## src/rtl/moore_pkg.sv

```systemverilog
// Shared definitions for the Moore serial pattern detector: state encodings
// and the pattern-width legality check.
package moore_pkg;

    localparam logic [1:0] FILL  = 2'b00;
    localparam logic [1:0] HUNT  = 2'b01;
    localparam logic [1:0] MATCH = 2'b10;

    typedef enum logic [1:0] {
        S_FILL    = FILL,
        S_HUNT    = HUNT,
        S_MATCH   = MATCH,
        S_ILLEGAL = 2'b11
    } state_e;

    localparam int unsigned PAT_W_MIN = 2;
    localparam int unsigned PAT_W_MAX = 16;

    function automatic bit pat_w_legal(input int unsigned w);
        return (w >= PAT_W_MIN) && (w <= PAT_W_MAX);
    endfunction

endpackage

```

## src/rtl/sat_counter.sv

```systemverilog
// Saturating up-counter with synchronous clear.
// A clear that coincides with an increment restarts the count at one.
module sat_counter #(
    parameter int unsigned CNT_W = 8
) (
    input  logic             clk,
    input  logic             rst,
    input  logic             inc,
    input  logic             clr,
    output logic [CNT_W-1:0] cnt
);

    localparam logic [CNT_W-1:0] CNT_MAX = '1;

    logic [CNT_W-1:0] r_cnt;

    always_ff @(posedge clk) begin
        if (rst) begin
            r_cnt <= '0;
        end else if (clr) begin
            r_cnt <= inc ? CNT_W'(1) : '0;
        end else if (inc && (r_cnt != CNT_MAX)) begin
            r_cnt <= r_cnt + CNT_W'(1);
        end
    end

    assign cnt = r_cnt;

endmodule

```

## src/rtl/moore_seq_detector.sv

```systemverilog
// Moore serial pattern detector: shifts x_in into a PAT_W-bit history and
// flags a match against a run-time pattern, with optional overlap.
module moore_seq_detector
    import moore_pkg::*;
#(
    parameter int unsigned PAT_W = 4,
    parameter int unsigned CNT_W = 8
) (
    input  logic             clk,
    input  logic             rst,
    input  logic             en,
    input  logic             x_in,
    input  logic [PAT_W-1:0] pattern,
    input  logic             overlap,
    input  logic             clr_cnt,
    output logic             match,
    output logic [1:0]       state_out,
    output logic [CNT_W-1:0] match_cnt
);

    localparam int unsigned FILL_W = $clog2(PAT_W + 1);
    localparam logic [FILL_W-1:0] FILL_FULL = FILL_W'(PAT_W);

    if (!pat_w_legal(PAT_W)) begin : g_bad_pat_w
        $error("moore_seq_detector: PAT_W out of range 2..16");
    end

    state_e            r_state;
    state_e            w_state_n;
    logic [PAT_W-1:0]  r_hist;
    logic [PAT_W-1:0]  w_hist_n;
    logic [FILL_W-1:0] r_fill;
    logic [FILL_W-1:0] w_fill_n;
    logic              r_match;

    logic [PAT_W-1:0]  w_hist_sh;
    logic [FILL_W-1:0] w_fill_inc;
    logic              w_full;
    logic              w_hit;
    logic              w_cnt_inc;

    // Candidate history/fill if this edge consumes a bit.
    assign w_hist_sh  = {r_hist[PAT_W-2:0], x_in};
    assign w_fill_inc = (r_fill == FILL_FULL) ? r_fill : r_fill + FILL_W'(1);
    assign w_full     = (w_fill_inc == FILL_FULL);
    assign w_hit      = en && w_full && (w_hist_sh == pattern);

    // Next-state, history and fill decode.
    always_comb begin
        w_state_n = r_state;
        w_hist_n  = r_hist;
        w_fill_n  = r_fill;
        w_cnt_inc = 1'b0;

        if (r_state == S_ILLEGAL) begin
            w_state_n = S_FILL;
            w_fill_n  = '0;
        end else if (en) begin
            w_hist_n = w_hist_sh;
            if (w_hit) begin
                w_state_n = S_MATCH;
                w_cnt_inc = 1'b1;
                w_fill_n  = overlap ? w_fill_inc : '0;
            end else if (w_full) begin
                w_state_n = S_HUNT;
                w_fill_n  = w_fill_inc;
            end else begin
                w_state_n = S_FILL;
                w_fill_n  = w_fill_inc;
            end
        end
    end

    always_ff @(posedge clk) begin
        if (rst) begin
            r_state <= S_FILL;
            r_hist  <= '0;
            r_fill  <= '0;
            r_match <= 1'b0;
        end else begin
            r_state <= w_state_n;
            r_hist  <= w_hist_n;
            r_fill  <= w_fill_n;
            r_match <= (w_state_n == S_MATCH);
        end
    end

    sat_counter #(
        .CNT_W (CNT_W)
    ) u_match_cnt (
        .clk (clk),
        .rst (rst),
        .inc (w_cnt_inc),
        .clr (clr_cnt),
        .cnt (match_cnt)
    );

    assign match     = r_match;
    assign state_out = r_state;

endmodule

```

## config.mk

```make
export PLATFORM = asap7
export DESIGN_NAME = moore_seq_detector
export DESIGN_NICKNAME = d
export VERILOG_FILES = /design/src/rtl/moore_pkg.sv /design/src/rtl/sat_counter.sv /design/src/rtl/moore_seq_detector.sv
export SDC_FILE = /design/constraint.sdc
export NUM_CORES = 1
export LEC_CHECK = 0
export ABC_AREA = 1
export BUFFER_PORTS_ARGS = -buffer_cell BUFx2_ASAP7_75t_R
export CAP_MARGIN = 20
export CORE_ASPECT_RATIO = 0.7
export CORE_MARGIN = 1
export CORE_UTILIZATION = 45
export CORNER = BC
export CTS_CLUSTER_DIAMETER = 40
export DETAILED_ROUTE_END_ITERATION = 8
export PLACE_DENSITY = 0.78
export SYNTH_ARGS = -nofsm -noshare
export SYNTH_HDL_FRONTEND = slang
export SYNTH_HIERARCHICAL = 1
export SYNTH_MINIMUM_KEEP_SIZE = 0
export SYNTH_SLANG_ARGS = --single-unit
```

## constraint.sdc

```tcl
# times in ps, capacitances in fF
create_clock -name clk -period 250 [get_ports clk]
set_input_delay 12.5 -clock clk [delete_from_list [all_inputs] [get_ports clk]]
set_output_delay 12.5 -clock clk [all_outputs]
set_load 3 [all_outputs]
```

* Yosys cells after proc, flatten, opt, wreduce, memory -nomap -nowiden
Index checks and enable logic that the tools add are counted. W data, S select, Z words.
Storage, ports and cells: register bits after elaboration 17, bits of input ports 10, output and inout port bits 11, logic and storage cells 33
Operators by class: add/sub/neg operators 2, eq/ne operators 6, mux-type cells 13, bitwise operators 1, reduce and logical (&&, ||, !) cells 6
Operators by type and width (count):
- $mux W8 | 2
- $mux W3 | 3
- $add A8 B1 Y8 const B | 1
- $ne A8 B8 Y1 const B | 1
- $eq A3 B3 Y1 const B | 2
- $mux W2 | 3
- $mux W1 | 5
- $eq A2 B2 Y1 const B | 2
- $eq A4 B4 Y1 | 1
- $add A3 B1 Y3 const B | 1
- $logic_and A1 B1 Y1 | 3
- $reduce_and A2 Y1 | 1
- $reduce_bool A2 Y1 | 1
- $reduce_or A2 Y1 | 1
- $not A1 Y1 | 1

* Logic depth before layout (Yosys ltp)
Gate-level depths: netlist of the first run.
depth after elaboration 11, gate-level depth with buffers 10, mapped depth without buffers 8

* Hierarchy
Netlist of the first run, hierarchy kept.
By module, submodules not included:
- moore_seq_detector | instances 1, cells each 70, area each 9.010 sq um, seq. area each 2.333 sq um
- sat_counter | instances 1, cells each 64, area each 7.509 sq um, seq. area each 2.333 sq um

* Least setup slack after synthesis of the first run
OpenSTA, ideal clock, no wires.
path kind register to register, from register r_hist[1], to register u_match_cnt.r_cnt[6] (netlist: u_match_cnt/cnt[6]), setup time 15.3 ps, data arrival time 204.3 ps, data required time 234.7 ps, path slack 30.4 ps, cell stages (with the launch flop) 10, path buffers 1, clock period less this slack 219.6 ps, path through DFFHQNx1 > XOR2x2 > NAND2x1 > NOR2x1 > AND3x1 > BUFx2 > OAI21x1 > NAND2x2 > AOI21x1 > NOR2x2
On the way: cells in the longest elaborated chain, start to end 7
RTL lines:
- start: declaration | line moore_seq_detector.sv:30 | logic [PAT_W-1:0] r_hist;
- start signal: assignment | line moore_seq_detector.sv:82 | r_hist <= w_hist_n;
- $eq A4 B4 Y1 | line moore_seq_detector.sv:46 | assign w_hit = en && w_full && (w_hist_sh == pattern);
- $logic_and A1 B1 Y1 | line moore_seq_detector.sv:46
- $mux W1 | line moore_seq_detector.sv:60 | if (w_hit) begin
- $mux W1 | line moore_seq_detector.sv:58 | end else if (en) begin
- $mux W1 | line moore_seq_detector.sv:55 | if (r_state == S_ILLEGAL) begin
- via w_cnt_inc | line moore_seq_detector.sv:40 | logic w_cnt_inc;
- $logic_and A1 B1 Y1 | line sat_counter.sv:22 | end else if (inc && (r_cnt != CNT_MAX)) begin
- $reduce_bool A2 Y1 (no source line)
- end signal: assignment | line sat_counter.sv:21 | r_cnt <= inc ? CNT_W'(1) : '0;
- end signal: assignment | line sat_counter.sv:23 | r_cnt <= r_cnt + CNT_W'(1);
- end: declaration | line sat_counter.sv:15 | logic [CNT_W-1:0] r_cnt;
The timed path passes the listed nets, and every way through them passes these cells. A chain may end at the register's enable or synchronous reset.

* Final worst setup path of the first run
from register r_fill[1], to register u_match_cnt.r_cnt[4] (netlist: u_match_cnt/cnt[4])
On the way: cells in the longest elaborated chain, start to end 10, elaborated cells between the ends (all ways) 11, classes of those cells add/sub: 1; eq/ne: 2; mux: 4; reduce/logical: 4
RTL lines:
- start: declaration | line moore_seq_detector.sv:32 | logic [FILL_W-1:0] r_fill;
- start signal: assignment | line moore_seq_detector.sv:83 | r_fill <= w_fill_n;
- $add A3 B1 Y3 or $eq A3 B3 Y1 (tied branches) | line moore_seq_detector.sv:44 | assign w_fill_inc = (r_fill == FILL_FULL) ? r_fill : r_fill + FILL_W'(1);
- $mux W3 (*) | line moore_seq_detector.sv:44
- $eq A3 B3 Y1 (*) | line moore_seq_detector.sv:45 | assign w_full = (w_fill_inc == FILL_FULL);
- $logic_and A1 B1 Y1 (*) (2 in a row) | line moore_seq_detector.sv:46
- $mux W1 (*) | line moore_seq_detector.sv:60
- $mux W1 (*) | line moore_seq_detector.sv:58
- $mux W1 (*) | line moore_seq_detector.sv:55
- via w_cnt_inc | line moore_seq_detector.sv:40
- $logic_and A1 B1 Y1 (*) | line sat_counter.sv:22
- $reduce_bool A2 Y1 (no source line) (*)
The timed path passes the listed nets; every way through them passes the cells marked *.

==> flow_summary_export.csv, run 1 <==
group,metric,value,unit
worst_setup_path,end_kind,"register",
worst_setup_path,crit_chain,"INVx4 -> AOI21x1 -> AOI21x1 -> AND3x1 -> OAI21x1 -> NAND2x2 -> NAND2x1 -> AOI21x1",
die,overall_die_height,7.069,um
worst_setup_path,critical-path-slowest-cell,"DFFHQNx1_ASAP7_75t_R",
worst_setup_path,startpoint_type,"register",
clock_tree,cts-resized-gates,0,
routing,detail_route.drc_violations,0,
worst_setup_path,worstSetupPathType,"reg2reg",
timing,worst_hold_slack,2.225,ps
die,floorplan.rows,18,
timing,tightest_slew,66.67,ps
timing,skew,2.002,ps
routing,route.detailed.wl_per_inst,1.269,um
worst_setup_path,timing.critical_path.buf_inv,1,
placement,io_buffer_count,20,
power,p_leak,11.61,nW
timing,timing.final.setup_violations,0,
synth,avgSynthCellArea,0.1233,sq um
routing,number_of_nets_with_antenna_violations_after_detailed_routing,0,
synth,syn-num-nets,144,
timing,rsz0062_at_grt,"no",
layout,syn_to_final_growth,15.71,%
clock_tree,htreeDepth,1,
worst_setup_path,critical_path_required,273,ps
routing,routed-wl-m3,110,um
clock_tree,worst_skew_pair.late_latency,32,ps
layout,layout-drive-gt1-share,0.3694,
clock_tree,tritoncts,"built",
clock_tree,cts.hold.buffers_added,3,
worst_setup_path,worst_ep_arrival_time,244,ps
synth,number_of_synthesis_warnings,33,
routing,route.m4.wl,19,um
timing,post-route-min-period,221.1,ps
die,placeableCoreArea,34.90,sq um
die,ios,21,
clock_tree,tritoncts.num_buffers,3,
power,cell_pwr_density,10180,mW/mm^2
clock_tree,root_buffer_cell,"BUFx2_ASAP7_75t_R",
routing,route.final.wire_length,245,um
global_routing,grt_pass1_vias,1020,
job,cap_viol_max_count,0,
global_routing,gr-usage-all-layers,0.05051,
layout,ant_diodes,0,
global_routing,grt_max_degree,9,
routing,initialDrtViolationCount,5,
layout,layout.nets,169,
worst_hold_path,worstHoldPathType,"in2reg",
worst_setup_path,cp_max_fo,7,
global_routing,grt_first_pass_wirelength,431,um
timing,timing.setup.tns,0,ps
placement,gp_congestion,0.4882,
global_routing,grt_overflow,0,
synth,syn-cell-area,16.52,sq um
worst_setup_path,max_stage_delay,60,ps
timing,worst_slew_margin_rel,0.7917,
synth,synth.ff_latch_count,16,
die,die-width,9.241,um
run_status,outcome,"finished, final reports clean",
synth,synth.lib_cells_used.distinct,23,
timing,fmax,4.522,GHz
clock_tree,clk_path_buf_depth,2,
routing,wirelength_m2,105,um
timing,period_utilisation_layout,0.8845,
routing,drt_first_pass_iters,2,
timing,finalMaxSlewViolations,0,
routing,vias,1034,
routing,vias_per_cell,5.358,
clock_tree,postCtsSetupBuffers,0,
worst_setup_path,timing.critical_path.max_delay_family,"simple AND/OR/NAND/NOR gates",
die,die_ar,65.32,sq um
synth,synth_seq_area_share,0.2824,
clock_tree,clock_pin_slew_on_the_worst_setup_and_hold_paths,20,ps
timing,worst_slack_setup_final,28.87,ps
worst_setup_path,critical_path.most_common_cell,"AOI21x1_ASAP7_75t_R",
power,worst_ir_drop_vdd,2239,uV
placement,dpl_worst_slack,26.45,ps
layout,final_util,0.5476,
synth,synthesis.instances,134,
timing,hold_viol,0,
placement,detailed_place_hpwl,213.2,um
placement,placedCellCount,187,
die,initial_core_utilization,0.4733,
layout,layoutNonFillerInstCount,193,
clock_tree,tritoncts_num_sinks,16,
## kinds of logic after synthesis
family / synth area share
compound gates: 0.2330
xor+xnor: 0.07767
simple gates: 0.2992
buf+inv: 0.1077
flops: 0.2824
## state kept, by name, summed over array words and instances, names as in the netlist
register         count
r_hist               3
u_match_cnt/cnt      8
state_out            2
r_fill               3
## worst reg2reg max path: cells and delay by family (launching register included)
kind                   cells  stage delay, ps
flip-flops                 1              60
buffers and inverters      1              15
AO/OA/AOI/OAI              4              68
AND/OR/NAND/NOR            3              69
## cell type report
cell class,count,area [sq um]
fill,178,15.79
multi-input combinational,88,10.07
inverter,26,1.341
timing repair buffer,24,1.764
sequential,16,4.666
tap,36,1.050
clock buffer,3,0.2187
## synth_stat cells
cell type,count,share of area
OA211x2_ASAP7_75t_R,1,0.0071
NOR3x1_ASAP7_75t_R,1,0.0097
AO21x1_ASAP7_75t_R,2,0.011
BUFx2_ASAP7_75t_R,2,0.0088
INVx2_ASAP7_75t_R,3,0.011
NOR2x1_ASAP7_75t_R,11,0.058
OAI21x1_ASAP7_75t_R,9,0.064
AND3x1_ASAP7_75t_R,1,0.0053
AOI21x1_ASAP7_75t_R,18,0.13
XNOR2x2_ASAP7_75t_R,4,0.039
OA21x2_ASAP7_75t_R,4,0.025
NAND3x1_ASAP7_75t_R,4,0.039
INVx4_ASAP7_75t_R,3,0.016
DFFHQNx1_ASAP7_75t_R,16,0.28
AND2x2_ASAP7_75t_R,1,0.0053
NAND2x1_ASAP7_75t_R,18,0.095
BUFx6f_ASAP7_75t_R,2,0.018
NAND2x2_ASAP7_75t_R,7,0.062
INVx1_ASAP7_75t_R,19,0.050
NOR2x2_ASAP7_75t_R,2,0.018
INVx3_ASAP7_75t_R,1,0.0044
XOR2x2_ASAP7_75t_R,4,0.039
AND4x2_ASAP7_75t_R,1,0.0071
## power breakdown
group	total [W]	switching, W	leakage (nW)	internal [W]
Combinational	0.0000439	0.0000232	8.86	0.0000207
Sequential	0.000104	0.00000487	2.62	0.0000994
Clock	0.0000464	0.0000300	0.130	0.0000164
Total	0.000195	0.0000580	11.6	0.000136
## worst paths after layout
check	startpoint	end	slack [ps]	cells after the start
worst max register to register	r_fill[1]	u_match_cnt/cnt[4]	29	8
worst min-delay path	overlap	r_fill[2]	2	4
worst min register to register	u_match_cnt/cnt[2]	u_match_cnt/cnt[2]	40	1
worst max-delay path	r_fill[1]	u_match_cnt/cnt[4]	29	8
## layout by cell type, fill, tap and decap left out, types with 2 or more instances in the layout
master,n
XNOR2x2_ASAP7_75t_R,4
DFFHQNx1_ASAP7_75t_R,16
NAND2x2_ASAP7_75t_R,7
OAI21x1_ASAP7_75t_R,9
NOR2x1_ASAP7_75t_R,11
NOR2x2_ASAP7_75t_R,2
AO21x1_ASAP7_75t_R,2
NAND3x1_ASAP7_75t_R,4
AOI21x1_ASAP7_75t_R,18
INVx2_ASAP7_75t_R,3
OA21x2_ASAP7_75t_R,4
INVx4_ASAP7_75t_R,3
INVx1_ASAP7_75t_R,19
NAND2x1_ASAP7_75t_R,18
BUFx2_ASAP7_75t_R,26
XOR2x2_ASAP7_75t_R,4
## per-stage QoR
step	power, W	cell area [sq um]
2_1_floorplan	0.0001445	16.52
3_3_place_gp	0.0001503	18.68
3_5_place_dp	0.0001512	18.68
4_1_cts	0.0001962	19.11
5_1_grt	0.0002009	19.11
6_report	0.0001945	19.11
## per-layer routing
metal / share of wire / vias to the layer above / global-route usage
M5: 0.037 / 0 / 0.01810
M3: 0.45 / 34 / 0.09158
M4: 0.078 / 14 / 0.02407
M6: 0 / 0 / 0
M7: 0 / - / 0
M2: 0.43 / 525 / 0.1143
M1: - / 461 / -
No activity file was read; power rests on OpenSTA's default activity.
==> inputs of run 2 (changes only) <==
--- a/config.mk
+++ b/config.mk
@@ -16,3 +16,3 @@
 export DETAILED_ROUTE_END_ITERATION = 8
-export PLACE_DENSITY = 0.78
+export PLACE_DENSITY_LB_ADDON = 0.1
 export SYNTH_ARGS = -nofsm -noshare
--- a/constraint.sdc
+++ b/constraint.sdc
@@ -4,2 +4,2 @@
 set_output_delay 12.5 -clock clk [all_outputs]
-set_load 3 [all_outputs]
+set_load 2 [all_outputs]
==> run 2 against run 1 <==
Combinational power about the same; critical path depth unchanged; total power rose by 0.28%; clock power increased by 1%; utilization unchanged; register-to-register slack better by 2 ps; sequential power about the same; largest power group unchanged; setup slack better by 2.0 ps; sequential share of layout area unchanged; hold slack gained 0.34 ps; die area is the same; via count up 6.0%.
==> flow_summary_export.csv, run 2 (same netlist as run 1, synthesis figures left out) <==
group,metric,value,unit
run_status,outcome,"finished, final reports clean",
placement,detailed_place_hpwl,218.6,um
worst_setup_path,critical-path-slowest-cell,"DFFHQNx1_ASAP7_75t_R",
routing,route.final.wire_length,257,um
layout,most-common-layout-cells,"26 x BUFx2_ASAP7_75t_R, 19 x INVx1_ASAP7_75t_R, 18 x NAND2x1_ASAP7_75t_R, 18 x AOI21x1_ASAP7_75t_R, 16 x DFFHQNx1_ASAP7_75t_R",
timing,tightest_slew,77.77,ps
worst_hold_path,worstHoldPathType,"in2reg",
die,initial_core_utilization,0.4733,
global_routing,grt_first_pass_wirelength,446,um
timing,post-route-min-period,219.1,ps
placement,gp_congestion,0.5260,
timing,fmax,4.564,GHz
timing,period_utilisation_layout,0.8764,
clock_tree,tritoncts_num_sinks,16,
global_routing,grt.busiest_layer,"M2",
layout,layout.nets,169,
clock_tree,worst_skew_pair.late_latency,32,ps
routing,vias,1096,
worst_setup_path,crit_chain,"INVx4 -> AOI21x1 -> AOI21x1 -> AND3x1 -> OAI21x1 -> NAND2x2 -> NAND2x1 -> AOI21x1",
worst_setup_path,max_stage_delay,59,ps
global_routing,global_route.usage.m2,0.1303,
global_routing,gr-usage-all-layers,0.05271,
power,p_leak,11.55,nW
worst_setup_path,startpoint_type,"register",
die,die-width,9.241,um
global_routing,grt_pass1_vias,1018,
global_routing,grt_use_m3,0.08960,
clock_tree,clock_pin_slew_on_the_worst_setup_and_hold_paths,21,ps
worst_setup_path,critical_path.most_common_cell,"AOI21x1_ASAP7_75t_R",
timing,timing.final.setup_violations,0,
worst_setup_path,worstSetupPathType,"reg2reg",
timing,finalMaxSlewViolations,0,
placement,placedCellCount,187,
clock_tree,htreeDepth,1,
routing,number_of_nets_with_antenna_violations_after_detailed_routing,0,
timing,hold_viol,0,
layout,final_common_cell,"BUFx2_ASAP7_75t_R",
worst_setup_path,critical_path_required,273,ps
job,cap_viol_max_count,0,
layout,ant_diodes,0,
clock_tree,root_buffer_cell,"BUFx2_ASAP7_75t_R",
worst_setup_path,worst_ep_arrival_time,242,ps
power,worst_ir_drop_vdd,2160,uV
die,floorplan.rows,18,
clock_tree,tritoncts.num_buffers,3,
routing,detail_route.drc_violations,0,
worst_setup_path,end_kind,"register",
timing,timing.setup.tns,0,ps
clock_tree,clk_path_buf_depth,2,
die,overall_die_height,7.069,um
timing,rsz0062_at_grt,"no",
placement,io_buffer_count,20,
die,die_ar,65.32,sq um
global_routing,grt_max_degree,11,
die,ios,21,
clock_tree,postCtsSetupBuffers,0,
routing,drt_first_pass_iters,2,
layout,layout-drive-gt1-share,0.3694,
global_routing,grt_util_m4,0.02716,
clock_tree,tritoncts,"built",
power,cell_pwr_density,10210,mW/mm^2
timing,worst_slew_margin_rel,0.7570,
routing,vias_per_cell,5.679,
die,placeableCoreArea,34.90,sq um
global_routing,grt_overflow,0,
routing,route.detailed.wl_per_inst,1.332,um
timing,worst_hold_slack,2.569,ps
routing,initialDrtViolationCount,8,
layout,layoutNonFillerInstCount,193,
layout,final_util,0.5476,
layout,largest_reg_flops,8,
layout,num-fill-cells,185,
worst_setup_path,cp_max_fo,10,
layout,syn_to_final_growth,15.71,%
timing,skew,2.118,ps
run 2: what timing repair did:
action,in CTS,in global routing
endpoints found under the hold margin,3,0
gates resized for setup,0,0
hold buffers,3,0
run 2: power breakdown:
| group | total [W] | internal, W | switching [W] |
|---|---|---|---|
| combinational | 0.0000437 | 0.0000206 | 0.0000231 |
| clock | 0.0000470 | 0.0000164 | 0.0000306 |
| sequential | 0.000104 | 0.0000994 | 0.00000492 |
run 2: metal layers:
metal  up-vias  wire, um
M1         461         -
M2         590       122
M3          36       109
M4           9        19
M5           0         7
M6           0         0
M7           -         0
run 2: final timing paths:
kind | slack, ps | endpoint | from | cells past startpoint
max reg2reg | 31 | u_match_cnt/cnt[1] | r_fill[1] | 8
max | 31 | u_match_cnt/cnt[1] | r_fill[1] | 8
min reg2reg | 39 | u_match_cnt/cnt[2] | u_match_cnt/cnt[2] | 1
min | 3 | r_fill[2] | overlap | 4
run 2: layout make-up:
class	instances	area (sq um)	area share
clock buffers	3	0.2187	0.01144
repair buffers	24	1.764	0.09230
well taps	36	1.050	0.05492
multi-input cells	88	10.07	0.5271
flip-flops and latches	16	4.666	0.2441
inverters	26	1.341	0.07018
run 2: critical path: cells and delay by family, from the launching register on:
| family | cells | cell delay [ps] |
|---|---|---|
| AO/OA/AOI/OAI | 4 | 69 |
| AND/OR/NAND/NOR | 3 | 63 |
| buffers and inverters | 1 | 15 |
| flip-flops | 1 | 59 |
run 2: metrics by stage:
step | cell area [sq um] | total power, W | setup slack, ps
floorplan | 16.52 | 0.0001442 | 30.40
global placement | 18.68 | 0.0001503 | 35.73
global route | 19.11 | 0.0002004 | 21.47
detailed placement | 18.68 | 0.0001510 | 31.09
CTS | 19.11 | 0.0001964 | 33.17
finish | 19.11 | 0.0001951 | 30.91
==> inputs of run 3 (changes only) <==
Settings changed: REMOVE_ABC_BUFFERS from default to 1.
==> run 3 against run 2 <==
Non-clock buffer count did not move; sequential power barely moved; global-route usage barely moved; first-iteration DRC count fell by 38%; utilization rose by 0.33 points; fmax rose by 0.59%; critical path type unchanged; largest power group unchanged.
==> flow_summary_export.csv, run 3 (same netlist as run 1, synthesis figures left out) <==
group,metric,value,unit
routing,detail_route.drc_violations,0,
worst_setup_path,end_kind,"register",
routing,route.final.wire_length,253,um
routing,route.detailed.wl_per_inst,1.304,um
layout,syn_to_final_growth,16.42,%
clock_tree,htreeDepth,1,
timing,hold_viol,0,
die,initial_core_utilization,0.4733,
layout,layout.nets,169,
layout,layout-drive-gt1-share,0.3734,
timing,post-route-min-period,217.8,ps
routing,initialDrtViolationCount,5,
global_routing,grt_max_degree,11,
routing,wirelength_m2,119,um
die,die-width,9.241,um
routing,vias_per_cell,5.593,
worst_setup_path,cp_max_fo,10,
timing,finalMaxSlewViolations,0,
global_routing,gr-usage-all-layers,0.05306,
placement,gp_congestion,0.5503,
clock_tree,clk_path_buf_depth,2,
routing,route.m4.wl,18,um
worst_setup_path,crit_chain,"INVx4 -> AOI21x1 -> AOI21x1 -> AND3x1 -> OAI21x1 -> NAND2x2 -> NAND2x1 -> AOI21x1",
placement,io_buffer_count,20,
timing,timing.setup.tns,0,ps
power,p_leak,11.64,nW
power,cell_pwr_density,10740,mW/mm^2
timing,period_utilisation_layout,0.8712,
timing,worst_slew_margin_rel,0.7599,
die,overall_die_height,7.069,um
die,placeableCoreArea,34.90,sq um
routing,drt_first_pass_iters,2,
power,worst_ir_drop_vdd,2531,uV
layout,ant_diodes,0,
timing,timing.final.setup_violations,0,
global_routing,grt_overflow,0,
worst_setup_path,critical-path-slowest-cell,"DFFHQNx1_ASAP7_75t_R",
worst_setup_path,critical_path.most_common_cell,"AOI21x1_ASAP7_75t_R",
placement,detailed_place_hpwl,215.3,um
clock_tree,tritoncts_num_sinks,16,
routing,vias,1085,
clock_tree,cts-resized-gates,0,
worst_setup_path,timing.critical_path.max_delay_family,"compound AO/OA/AOI/OAI gates",
run_status,outcome,"finished, final reports clean",
global_routing,grt_first_pass_wirelength,449,um
layout,final_util,0.5510,
clock_tree,postCtsSetupBuffers,0,
routing,routed-wl-m3,106,um
die,floorplan.rows,18,
die,ios,21,
layout,largest_reg_flops,8,
die,die_ar,65.32,sq um
timing,rsz0062_at_grt,"no",
timing,fmax,4.591,GHz
clock_tree,tritoncts.num_buffers,3,
global_routing,grt_pass1_vias,1041,
job,cap_viol_max_count,0,
worst_setup_path,timing.critical_path.buf_inv,1,
routing,number_of_nets_with_antenna_violations_after_detailed_routing,0,
clock_tree,clock_pin_slew_on_the_worst_setup_and_hold_paths,22,ps
layout,layout.area.seq,4.666,sq um
worst_setup_path,max_stage_delay,60,ps
timing,tightest_slew,76.84,ps
clock_tree,tritoncts,"built",
worst_setup_path,r2r_slack,32,ps
layout,num-fill-cells,203,
worst_setup_path,worst_ep_arrival_time,242,ps
worst_hold_path,worstHoldPathType,"in2reg",
worst_setup_path,worstSetupPathType,"reg2reg",
layout,most-common-layout-cells,"26 x BUFx2_ASAP7_75t_R, 19 x INVx1_ASAP7_75t_R, 18 x NAND2x1_ASAP7_75t_R, 18 x AOI21x1_ASAP7_75t_R, 16 x DFFHQNx1_ASAP7_75t_R",
worst_setup_path,startpoint_type,"register",
worst_setup_path,critical_path_required,275,ps
clock_tree,worst_skew_pair.late_latency,33,ps
layout,final_common_cell,"BUFx2_ASAP7_75t_R",
timing,skew,2.138,ps
clock_tree,cts.hold.buffers_added,3,
layout,multi_input_comb_area,10.07,sq um
clock_tree,root_buffer_cell,"BUFx2_ASAP7_75t_R",
[run 3: cell count changes in the layout (fill, tap and decap cells not counted)]
cell and delta:
BUFx4f_ASAP7_75t_R +1
[run 3: cell type report]
type                            instances  area share
Multi-Input combinational cell         88      0.5239
Sequential cell                        16      0.2426
Timing Repair Buffer                   24     0.09174
Inverter                               26     0.06975
Tap cell                               36     0.05459
Clock buffer                            4     0.01744
[run 3: worst paths after layout]
path	from	end	cells past startpoint
worst max-delay path	r_fill[1]	u_match_cnt/cnt[7]	8
worst min register to register	u_match_cnt/cnt[2]	u_match_cnt/cnt[2]	1
worst max register to register	r_fill[1]	u_match_cnt/cnt[7]	8
worst min-delay path	overlap	r_fill[2]	4
[run 3: worst min-delay path, delay by kind of cell]
family	cells	cell delay [ps]
buffers and inverters	3	28
AO/OA/AOI/OAI	1	7
[run 3: power breakdown]
part | switching (W) | total (W) | internal, W
sequential | 0.00000488 | 0.000104 | 0.0000993
clock | 0.0000328 | 0.0000586 | 0.0000259
combinational | 0.0000231 | 0.0000437 | 0.0000206
total | 0.0000607 | 0.000207 | 0.000146
[run 3: routing by layer]
layer	part of all wire	up-vias	global-route usage
M5	0.040	0	0.02078
M2	0.47	566	0.1283
M6	0	0	0
M4	0.071	12	0.02099
M3	0.42	45	0.09109
M7	0	-	0
M1	-	462	-
[run 3: metrics by stage]
| stage | power [W] | instance area [sq um] | hold WS (ps) | std cells | setup WS, ps |
|---|---|---|---|---|---|
| finish | 0.0002065 | 19.23 | 1.782 | 194 | 32.20 |
| global route | 0.0002137 | 19.23 | 0.8533 | 194 | 22.67 |
| CTS | 0.0002090 | 19.23 | 0.8840 | 194 | 32.44 |
| detailed placement | 0.0001509 | 18.68 | 27.45 | 187 | 31.68 |
| global placement | 0.0001504 | 18.68 | 26.74 | 187 | 36.09 |
| floorplan | 0.0001414 | 16.08 | 7.234 | 130 | 27.52 |
